`src/rtl/irq_pend_arb_pkg.sv`:
```
// rtl/irq_pend_arb_pkg.sv - shared constants, FSM states and priority helper for irq_pend_arb
// Purpose : common definitions imported by the interface and the pending/arbitration stage.
// Contents: N_SRC, ID_W, irq_state_e, hi_prio_idx().
package irq_pkg;

   localparam int N_SRC = 4;
   localparam int ID_W  = 2;

   typedef enum logic {IDLE, PRESENT} irq_state_e;

   // Same 3 > 2 > 1 > 0 ordering as the downstream priority encoder; 0 when nothing is set.
   function automatic logic [ID_W-1:0] hi_prio_idx(input logic [3:0] v);
      if (v[3])      return 2'd3;
      else if (v[2]) return 2'd2;
      else if (v[1]) return 2'd1;
      else           return 2'd0;
   endfunction

endpackage

```
`src/rtl/irq_pend_arb_if.sv`:
```
// rtl/irq_pend_arb_if.sv - valid/ready interrupt-ID handshake between arbiter and consumer
// Purpose : bundles the ID presentation handshake.
// Signals : irq_valid (ID presented), irq_id (presented ID), irq_ready (consumer accepts).
// Modports: master = arbiter side, slave = consumer side.
interface irq_if;
   import irq_pkg::*;

   logic            irq_valid;
   logic [ID_W-1:0] irq_id;
   logic            irq_ready;

   modport master (output irq_valid, output irq_id, input  irq_ready);
   modport slave  (input  irq_valid, input  irq_id, output irq_ready);

endinterface

```
`src/rtl/irq_pend_arb.sv`:
```
// rtl/irq_pend_arb.sv - rising-edge capture, sticky pending, lost flags and ID arbitration
// Purpose : captures source rising edges into sticky pending bits, exports the masked
//           pending vector for the priority encoder, and presents one ID at a time.
// Ports   : clk        - clock, all state on rising edge
//           rst_n      - synchronous active-low reset
//           irq_in     - level source lines (already synchronous)
//           irq_mask   - 1 = source enabled (gates arbitration and pend_vec, not capture)
//           lost_clr   - per-bit clear of lost_o
//           pend_vec   - registered pending & irq_mask
//           lost_o     - sticky: edge arrived while that source was already pending
//           irq        - irq_if.master handshake (irq_valid, irq_id, irq_ready)
module irq_pend_arb
   import irq_pkg::*;
(
   input  logic             clk,
   input  logic             rst_n,
   input  logic [N_SRC-1:0] irq_in,
   input  logic [N_SRC-1:0] irq_mask,
   input  logic [N_SRC-1:0] lost_clr,
   output logic [N_SRC-1:0] pend_vec,
   output logic [N_SRC-1:0] lost_o,
   irq_if.master            irq
);

   logic [N_SRC-1:0] r_irq_q;
   logic [N_SRC-1:0] r_pending;
   logic [N_SRC-1:0] r_pend_vec;
   logic [N_SRC-1:0] r_lost;
   irq_state_e       r_state;
   logic             r_valid;
   logic [ID_W-1:0]  r_id;

   logic [N_SRC-1:0] w_rise;
   logic             w_acc;
   logic [N_SRC-1:0] w_clr;
   logic [N_SRC-1:0] w_pend_nxt;
   logic [N_SRC-1:0] w_lost_set;
   logic [N_SRC-1:0] w_eligible;
   irq_state_e       w_state_nxt;
   logic             w_valid_nxt;
   logic [ID_W-1:0]  w_id_nxt;

   assign w_rise     = irq_in & ~r_irq_q;
   assign w_acc      = r_valid & irq.irq_ready;
   assign w_clr      = w_acc ? (N_SRC'(1) << r_id) : '0;
   // A rise on a bit being cleared this cycle re-arms it, so the set term is OR'd last.
   assign w_pend_nxt = (r_pending & ~w_clr) | w_rise;
   assign w_lost_set = w_rise & r_pending & ~w_clr;
   assign w_eligible = r_pending & irq_mask;

   always_ff @(posedge clk) begin
      if (!rst_n) begin
         // All-ones so a line held high across reset release is not seen as an edge.
         r_irq_q    <= '1;
         r_pending  <= '0;
         r_pend_vec <= '0;
         r_lost     <= '0;
      end else begin
         r_irq_q    <= irq_in;
         r_pending  <= w_pend_nxt;
         r_pend_vec <= w_pend_nxt & irq_mask;
         r_lost     <= w_lost_set | (r_lost & ~lost_clr);
      end
   end

   always_ff @(posedge clk) begin
      if (!rst_n) begin
         r_state <= IDLE;
         r_valid <= 1'b0;
         r_id    <= '0;
      end else begin
         r_state <= w_state_nxt;
         r_valid <= w_valid_nxt;
         r_id    <= w_id_nxt;
      end
   end

   // Arbitration looks only in IDLE, so the ID is frozen while presented and every
   // accept is followed by one IDLE cycle with irq_valid low.
   always_comb begin
      w_state_nxt = r_state;
      w_valid_nxt = r_valid;
      w_id_nxt    = r_id;
      case (r_state)
         IDLE: begin
            if (|w_eligible) begin
               w_id_nxt    = hi_prio_idx(w_eligible);
               w_valid_nxt = 1'b1;
               w_state_nxt = PRESENT;
            end
         end
         PRESENT: begin
            if (w_acc) begin
               w_valid_nxt = 1'b0;
               w_state_nxt = IDLE;
            end
         end
      endcase
   end

   assign pend_vec      = r_pend_vec;
   assign lost_o        = r_lost;
   assign irq.irq_valid = r_valid;
   assign irq.irq_id    = r_id;

endmodule
```
`src/flat_wrapper.sv`:
```
// flat-port wrapper written by rule: the top's interface ports become plain ports
module irq_pend_arb_flat import irq_pkg::*;
  (clk, rst_n, irq_in, irq_mask, lost_clr, pend_vec, lost_o, irq_irq_valid, irq_irq_id, irq_irq_ready);
  irq_if irq_i ();
  input  logic clk;
  input  logic rst_n;
  input  logic [N_SRC-1:0] irq_in;
  input  logic [N_SRC-1:0] irq_mask;
  input  logic [N_SRC-1:0] lost_clr;
  output logic [N_SRC-1:0] pend_vec;
  output logic [N_SRC-1:0] lost_o;
  output wire logic [$bits(irq_i.irq_valid)-1:0] irq_irq_valid;
  output wire logic [$bits(irq_i.irq_id)-1:0] irq_irq_id;
  input wire logic [$bits(irq_i.irq_ready)-1:0] irq_irq_ready;
  assign irq_irq_valid = irq_i.irq_valid;
  assign irq_irq_id = irq_i.irq_id;
  assign irq_i.irq_ready = irq_irq_ready;
  irq_pend_arb u_core (.clk(clk), .rst_n(rst_n), .irq_in(irq_in), .irq_mask(irq_mask), .lost_clr(lost_clr), .pend_vec(pend_vec), .lost_o(lost_o), .irq(irq_i));
endmodule
```
`config.mk`:
```
export PLATFORM = ihp-sg13g2
export DESIGN_NAME = irq_pend_arb_flat
export DESIGN_NICKNAME = d
export VERILOG_FILES = /design/src/rtl/irq_pend_arb_pkg.sv /design/src/rtl/irq_pend_arb_if.sv /design/src/rtl/irq_pend_arb.sv /design/src/flat_wrapper.sv
export SDC_FILE = /design/constraint.sdc
export NUM_CORES = 1
export LEC_CHECK = 0
export BUFFER_PORTS_ARGS = -buffer_cell sg13g2_buf_4
export CAP_MARGIN = 20
export CORE_AREA = 18 18 81 84
export CTS_CLUSTER_SIZE = 4
export DETAILED_ROUTE_END_ITERATION = 12
export DIE_AREA = 0 0 99 102
export GPL_TIMING_DRIVEN = 1
export SYNTH_ARGS = -nofsm -noshare
export SYNTH_HDL_FRONTEND = slang
export SYNTH_SLANG_ARGS = --single-unit
```
`constraint.sdc`:
```
create_clock -name clk -period 1.9 [get_ports clk]
set_clock_uncertainty 0.05 [all_clocks]
set_input_delay 0.19 -clock clk [delete_from_list [all_inputs] [get_ports clk]]
set_output_delay 0.19 -clock clk [all_outputs]
set_load 0.005 [all_outputs]
```
======== After elaboration in Yosys (flattened, before gate mapping) ========
Cells that the tools add are included.
storage, ports and cells
  flip-flop bits (word level) ............. 20
  latch bits .............................. 0
  memory bits (writable) .................. 0
  ROM bits ................................ 0
  logic and storage cells ................. 37
  memories kept ........................... 0
cells by class
  add/subtract/negate cells ............... 0
  $mul .................................... 0
  divide/modulo/power cells ............... 0
  magnitude comparators ................... 0
  equal/unequal tests ..................... 2
  shift-type cells ........................ 1
  mux-type cells .......................... 10
  bitwise gates (word level) .............. 14
  reductions and logical operators ........ 3
operator list
  kind                                                   number
  bitwise AND 4 bit                                      7
  NOT 4 bit                                              3
  bitwise OR 4 bit                                       2
  two-way mux 1 bit                                      5
  two-way mux 2 bit                                      2
  two-way mux 4 bit                                      1
  one-hot mux 1 bit (2 select lines)                     2
  AND reduction 2 bit                                    2
  OR reduction 4 bit                                     1
  << shifter 1 x 2 -> 4 bit, first input constant        1
  inequality test 2 x 1 -> 1 bit, second input constant  1
  inequality test 2 bit, second input constant           1
  bitwise AND 1 bit                                      1
  NOT 1 bit                                              1

======== Depth between registers and ports, before layout ========
Gate-level depths: netlist (run 1).
  depth after elaboration ................. 6
  gate-level depth with buffers ........... 3
  gate-level depth less buffers ........... 3

======== Worst setup path after synthesis (run 1) ========
OpenSTA, ideal clock, no wires.
  path type ............................... register -> register
  from .................................... register u_core.r_id[0] (netlist: u_core.irq.irq_id[0])
  to ...................................... register u_core.r_pend_vec[0] (netlist: u_core.pend_vec[0])
  setup time .............................. 0.126 ns
  arrival time ............................ 0.536 ns
  data required time ...................... 1.724 ns
  path slack .............................. 1.188 ns
  stages on the path, launching flop included .. 4
  buffers on the path ..................... 0
  path through ............................ dfrbpq_1 -> nand3b_1 -> o21ai_1 -> a21oi_1
on the way
  cells in the longest elaborated chain, start to end .. 6
ends and longest elaborated chain
  what                       line                source
  start, declared            irq_pend_arb.sv:31  logic [ID_W-1:0] r_id;
  start signal, assigned     irq_pend_arb.sv:74  r_id <= w_id_nxt;
  << shifter 1 x 2 -> 4 bit  irq_pend_arb.sv:45  assign w_clr = w_acc ? (N_SRC'(1) << r_id) : '0;
  two-way mux 4 bit          irq_pend_arb.sv:45
  NOT 4 bit                  irq_pend_arb.sv:47  assign w_pend_nxt = (r_pending & ~w_clr) | w_rise;
  bitwise AND 4 bit          irq_pend_arb.sv:47
  bitwise OR 4 bit           irq_pend_arb.sv:47
  bitwise AND 4 bit          irq_pend_arb.sv:61  r_pend_vec <= w_pend_nxt & irq_mask;
  end signal, assigned       irq_pend_arb.sv:61
  end, declared              irq_pend_arb.sv:27  logic [N_SRC-1:0] r_pend_vec;
Every way passes these cells.
A chain may end at the register's enable or synchronous reset.

======== Worst setup path after layout (run 1) ========
  from .................................... register u_core.r_valid (netlist: u_core.irq.irq_valid)
  to ...................................... register u_core.r_pend_vec[2] (netlist: u_core.pend_vec[2])
on the way
  cells in the longest elaborated chain, start to end .. 6
ends and longest elaborated chain
  what                    line                source
  start, declared         irq_pend_arb.sv:30  logic r_valid;
  start signal, assigned  irq_pend_arb.sv:73  r_valid <= w_valid_nxt;
  bitwise AND 1 bit       irq_pend_arb.sv:44  assign w_acc = r_valid & irq.irq_ready;
  two-way mux 4 bit       irq_pend_arb.sv:45
  NOT 4 bit               irq_pend_arb.sv:47
  bitwise AND 4 bit       irq_pend_arb.sv:47
  bitwise OR 4 bit        irq_pend_arb.sv:47
  bitwise AND 4 bit       irq_pend_arb.sv:61
Every way passes these cells.

==> results of run 1 <==
flip-flops by register name, summed over array words and instances, names as in the netlist:
| signal | cells |
|---|---|
| u_core.irq.irq_id | 2 |
| u_core.irq.irq_valid | 1 |
| u_core.lost_o | 4 |
| u_core.pend_vec | 4 |
| u_core.r_irq_q | 4 |
| u_core.r_pending | 4 |
| u_core.r_state | 1 |
worst min path at each step:
stage	start	end	slack (ps)	cells after the start
6_report	irq_mask[0]	u_core.pend_vec[0]	90	3
5_1_grt	irq_mask[0]	u_core.pend_vec[0]	60	3
4_1_cts	irq_mask[0]	u_core.pend_vec[0]	90	3
3_5_place_dp	u_core.lost_o[1]	u_core.lost_o[1]	250	2
3_3_place_gp	u_core.lost_o[1]	u_core.lost_o[1]	240	2
2_1_floorplan	irq_mask[0]	u_core.pend_vec[0]	220	2
cell type report:
class	instances	area (um2)	share of cell area [%]
clock buffer	5	45.4	2.18
inverter	6	32.7	1.57
timing repair buffer	27	377	18.1
tie	20	145	6.96
sequential	20	980	47.0
multi-input combinational	53	504	24.2
cells in the final DEF, fill, tap and decap left out, types with 4 or more instances in the layout:
| cell | netlist | layout |
|---|---|---|
| nand2b_1 | 8 | 8 |
| buf_4 | 0 | 25 |
| dfrbpq_1 | 20 | 20 |
| o21ai_1 | 9 | 9 |
| inv_1 | 6 | 6 |
| or2_1 | 4 | 4 |
| tiehi | 1 | 20 |
| a21oi_1 | 11 | 11 |
| nand2_1 | 5 | 5 |
| nand3b_1 | 4 | 4 |
| buf_2 | 0 | 5 |
critical path: cells and delay by family, from the launching register on:
family	cells	cell delay, ps
AOI/OAI and AO/OA	2	320
and+or+nand+nor	1	140
DFF	1	230
where the power goes:
| group | total [mW] | internal [mW] | switching [mW] |
|---|---|---|---|
| logic | 0.0639 | 0.0359 | 0.0280 |
| clock network | 0.137 | 0.0523 | 0.0845 |
| registers | 0.595 | 0.584 | 0.0103 |
| total | 0.796 | 0.673 | 0.123 |
cells by family after synthesis:
logic type / after synthesis
AO/OA/AOI/OAI: 25
buffers and inverters: 8
flip-flops: 20
other: 1
AND/OR/NAND/NOR: 28
per-stage QoR:
stage | power [mW] | setup slack [ps] | instances | utilization [%] | hold WS (ps)
final | 0.796 | 1040 | 131 | 52.0 | 94.5
after global routing | 0.827 | 962 | 131 | 52.0 | 63.7
after CTS | 0.802 | 1040 | 131 | 52.0 | 85.6
after detailed placement | 0.667 | 986 | 126 | 50.9 | 245
after global placement | 0.666 | 1010 | 126 | 50.9 | 241
after floorplan | 0.630 | 1190 | 101 | - | 222
per-layer routing:
layer | GRT usage, % | wire [um] | vias to the layer above
Metal1 | - | - | 379
Metal2 | 12.2 | 1700 | 281
Metal3 | 5.50 | 992 | 2
Metal4 | 0 | 3 | 0
Metal5 | 0 | 0 | -
==> flow_metrics.env, run 1 <==
export IMPL_hp_class="in -> reg"
export IMPL_gp_congestion=0.450
export IMPL_fp_dieW_um=99
export IMPL_initial_utilization_pct=38.4
export IMPL_relSlewSlack_pct=92.7
export IMPL_tap_cells=0
export IMPL_synth_seq_cells=20
export IMPL_synth_comb_area_leader="simple AND/OR/NAND/NOR gates"
export IMPL_required_ps=1910
export IMPL_r2r_start="u_core.irq.irq_valid"
export IMPL_cts_tree="done"
export IMPL_arrival_ps=870
export IMPL_portBuffers=25
export IMPL_yosysWarnings=1
export IMPL_post_dp_cell_area_um2=2040
export IMPL_grt_total_usage_pct=4.24
export IMPL_root_buffer="buf_2"
export IMPL_synth_top_area_share_pct=63.7
export IMPL_max_stage_delay_ps=230
export IMPL_avgSynthCellArea_um2=18.8
export IMPL_antenna_found_initial=0
export IMPL_ys_dominant_reg_cell="dfrbpq_1"
export IMPL_hpwl_um=2200
export IMPL_worst_setup_path_start_kind="flop"
export IMPL_tightest_slew_ps=182
export IMPL_post_route_drc_count=0
export IMPL_grt_pass1_wl_um=4370
export IMPL_synth_cell_type_count=19
export IMPL_outcome="finished, final reports clean"
export IMPL_die_area_um2=10100
export IMPL_routed_wirelength_um=2690
export IMPL_grt_pass1_vias=699
export IMPL_clockBufferDepth=2
export IMPL_wl_per_cell_um=20.5
export IMPL_path_clk_slew_ps=50
export IMPL_setup_viol_count_final=0
export IMPL_r2r_slack_ps=1040
export IMPL_yosysTopAreaCell="dfrbpq_1"
export IMPL_grt_overflow_total=0
export IMPL_end_kind="flop"
export IMPL_endpoint="u_core.pend_vec[2]"
export IMPL_htree_levels=2
export IMPL_cts_sinks=20
export IMPL_setup_tns_ps=0
export IMPL_drt_vias_per_instance=5.05
export IMPL_synthSimpleGateAreaFrac_pct=16.9
export IMPL_synth_compound_area_share_pct=15.9
export IMPL_power_per_cell_area_nw_per_um2=382
export IMPL_syn2layout_area_growth_pct=35.5
export IMPL_yosys_area_share_xor_xnor_pct=0
export IMPL_num_rows=17
export IMPL_design_area_um2=2080
export IMPL_dr_total_vias=662
export IMPL_rsz0062_at_grt="false"
export IMPL_netlist_instances=82
export IMPL_die_h_um=102
export IMPL_clock_latency_ps=190
export IMPL_postCtsSetupBuffers=0
export IMPL_post_cts_resized=0
export IMPL_drtIter0Drc=46
export IMPL_ios=26
export IMPL_synthTopCellsByCount="dfrbpq_1, a21oi_1, o21ai_1, nand2b_1, inv_1"
export IMPL_slowest_stage="dfrbpq_1"
export IMPL_report_final_slew_viol_count=0
export IMPL_muxShareOfSynthArea_pct=0
export IMPL_drt_first_pass_iters=3
export IMPL_layout_drive_gt1_share_pct=22.9
export IMPL_critPathMaxFanout=5
export IMPL_syn_area_um2=1540
export IMPL_drv_cap=0
export IMPL_hold_buffers=0
export IMPL_crit_chain="nand3b_1 -> o21ai_1 -> a21oi_1"
export IMPL_antenna_cells=0
export IMPL_min_period_ps=860
export IMPL_crit_start="u_core.irq.irq_valid"
export IMPL_final_hold_viol_count=0
export IMPL_synthTopCellsByArea="dfrbpq_1, a21oi_1, o21ai_1"
export IMPL_worst_setup_path_type="reg -> reg"
export IMPL_layout_nets=148
export IMPL_timing_rr_end="u_core.pend_vec[2]"
export IMPL_p_leak_nw=128
export IMPL_core_um2=4010
export IMPL_fmax_mhz=1160
export IMPL_ant_nets=0
export IMPL_cts_buffers=5
export IMPL_synth_seq_area_share_pct=63.7
export IMPL_min_period_over_period_pct=45.2
export IMPL_filler_cell_count=245
export IMPL_drv_fanout=0
export IMPL_synth_most_common_cell="dfrbpq_1"
export IMPL_r2r_cells=3
export IMPL_grt_max_degree=8
export IMPL_peakVddDrop_mv=2.13
No activity file was read; power rests on OpenSTA's default activity.
==> inputs of run 2 (changes only) <==
clock period = 0.9 ns   (was 1.9 ns; I/O delays follow)
==> run 2 against run 1 <==
Net effect:
- critical path depth is 1 higher
- cell count rose by 8.4%
- worst hold slack lost 77 ps
- non-clock buffer count rose by 11
- global-route usage did not move
- critical path type unchanged
==> flow_metrics.env, run 2 (same netlist as run 1, synthesis figures left out) <==
export IMPL_outcome="finished, final reports clean"
export IMPL_drt_vias_per_instance=4.75
export IMPL_initial_utilization_pct=38.4
export IMPL_root_buffer="buf_2"
export IMPL_antenna_found_initial=0
export IMPL_hp_class="in -> reg"
export IMPL_pre_cts_ws_ps=34.0
export IMPL_clockBufferDepth=2
export IMPL_r2r_cells=4
export IMPL_setup_viol_count_final=0
export IMPL_drt_first_pass_iters=4
export IMPL_power_per_cell_area_nw_per_um2=759
export IMPL_layout_nets=159
export IMPL_ant_nets=0
export IMPL_critPathTopFamily="flip-flops"
export IMPL_post_route_drc_count=0
export IMPL_grt_total_usage_pct=4.24
export IMPL_ios=26
export IMPL_cts_buffers=5
export IMPL_required_ps=920
export IMPL_layout_common_cells="buf_4, tiehi, dfrbpq_1, a21oi_1, o21ai_1"
export IMPL_design_area_um2=2240
export IMPL_cp_buffers_inverters=1
export IMPL_relSlewSlack_pct=93.2
export IMPL_grt_pass1_vias=713
export IMPL_post_dp_cell_area_um2=2040
export IMPL_portBuffers=25
export IMPL_cts_tree="done"
export IMPL_fp_dieW_um=99
export IMPL_cts_sinks=20
export IMPL_final_common_cell="buf_4"
export IMPL_final_hold_viol_count=0
export IMPL_max_stage_delay_ps=210
export IMPL_min_period_over_period_pct=92.9
export IMPL_core_um2=4010
export IMPL_report_final_slew_viol_count=0
export IMPL_critPathMaxFanout=5
export IMPL_layout_drive_gt1_share_pct=23.2
export IMPL_setup_tns_ps=0
export IMPL_grt_max_degree=9
export IMPL_multi_input_area_um2=504
export IMPL_fmax_mhz=1200
export IMPL_tap_cells=0
export IMPL_worst_setup_path_start_kind="flop"
export IMPL_crit_chain="nand3b_1 -> o21ai_1 -> buf_2 -> a21oi_1"
export IMPL_arrival_ps=850
export IMPL_worstHoldPathCells=2
export IMPL_worst_setup_path_type="reg -> reg"
export IMPL_min_period_ps=836
export IMPL_cp_depth=4
export IMPL_path_clk_slew_ps=60
export IMPL_filler_cell_count=218
export IMPL_dr_total_vias=675
export IMPL_end_kind="flop"
export IMPL_worst_slack_ps=63.7
export IMPL_hold_start="rst_n"
export IMPL_r2r_start="u_core.irq.irq_id[0]"
export IMPL_crit_start="u_core.irq.irq_id[0]"
export IMPL_holdWs_ps=17.7
export IMPL_syn2layout_area_growth_pct=45.8
export IMPL_rsz0062_at_grt="false"
export IMPL_grt_pass1_wl_um=4470
export IMPL_p_leak_nw=126
export IMPL_drv_fanout=0
export IMPL_drv_cap=0
export IMPL_die_h_um=102
export IMPL_grt_overflow_total=0
export IMPL_routed_wirelength_um=2760
export IMPL_gp_congestion=0.454
export IMPL_hpwl_um=2220
export IMPL_layout_area_seq_um2=983
export IMPL_drtIter0Drc=41
export IMPL_peakVddDrop_mv=3.72
export IMPL_slowest_stage="dfrbpq_2"
export IMPL_antenna_cells=0
export IMPL_wl_per_cell_um=19.4
export IMPL_htree_levels=2
export IMPL_clock_latency_ps=190
export IMPL_tightest_slew_ps=170
export IMPL_die_area_um2=10100
export IMPL_num_rows=17
## run 2: cell types whose count changed in the layout (fill, tap and decap cells not counted)
cell | previous run | this run
buf_1 | 2 | 4
dfrbpq_2 | 0 | 2
dfrbpq_1 | 20 | 18
buf_2 | 5 | 6
dlygate4sd3_1 | 0 | 8
## run 2: final timing paths
| path | slack (ps) | to |
|---|---|---|
| worst max-delay path | 60 | u_core.r_pending[2] |
| worst min-delay path | 20 | u_core.r_irq_q[1] |
| worst max register to register | 60 | u_core.r_pending[2] |
| worst min register to register | 250 | u_core.lost_o[0] |
## run 2: metrics by stage
| step | power, mW | cells | utilization (%) |
|---|---|---|---|
| final | 1.70 | 142 | 55.9 |
| after global routing | 1.77 | 142 | 55.9 |
| after CTS | 1.69 | 133 | 52.8 |
| after detailed placement | 1.41 | 126 | 50.9 |
| after global placement | 1.41 | 126 | 50.9 |
| after floorplan | 1.33 | 101 | - |
## run 2: where the power goes
group,internal (mW),switching (mW)
Combinational,0.0982,0.0642
Clock,0.110,0.172
Sequential,1.24,0.0216
## run 2: what timing repair did
item	4_1_cts	5_1_grt
hold buffers	2	6
resized for setup	0	2
hold endpoints to repair	2	6
endpoints found under the setup margin	0	6
setup buffers	0	3
## run 2: layout make-up
type | count | area share [%]
Sequential cell | 20 | 43.9
Timing Repair Buffer | 38 | 23.7
Multi-Input combinational cell | 53 | 22.5
Tie cell | 20 | 6.47
Clock buffer | 5 | 2.02
Inverter | 6 | 1.46
## run 2: layer usage
layer / GRT usage [%] / share of wire [%] / up-vias / wire, um
Metal1: - / - / 398 / -
Metal2: 11.1 / 57 / 273 / 1590
Metal3: 6.35 / 40 / 4 / 1120
Metal4: 0 / 2.0 / 0 / 55
Metal5: 0 / 0 / - / 0
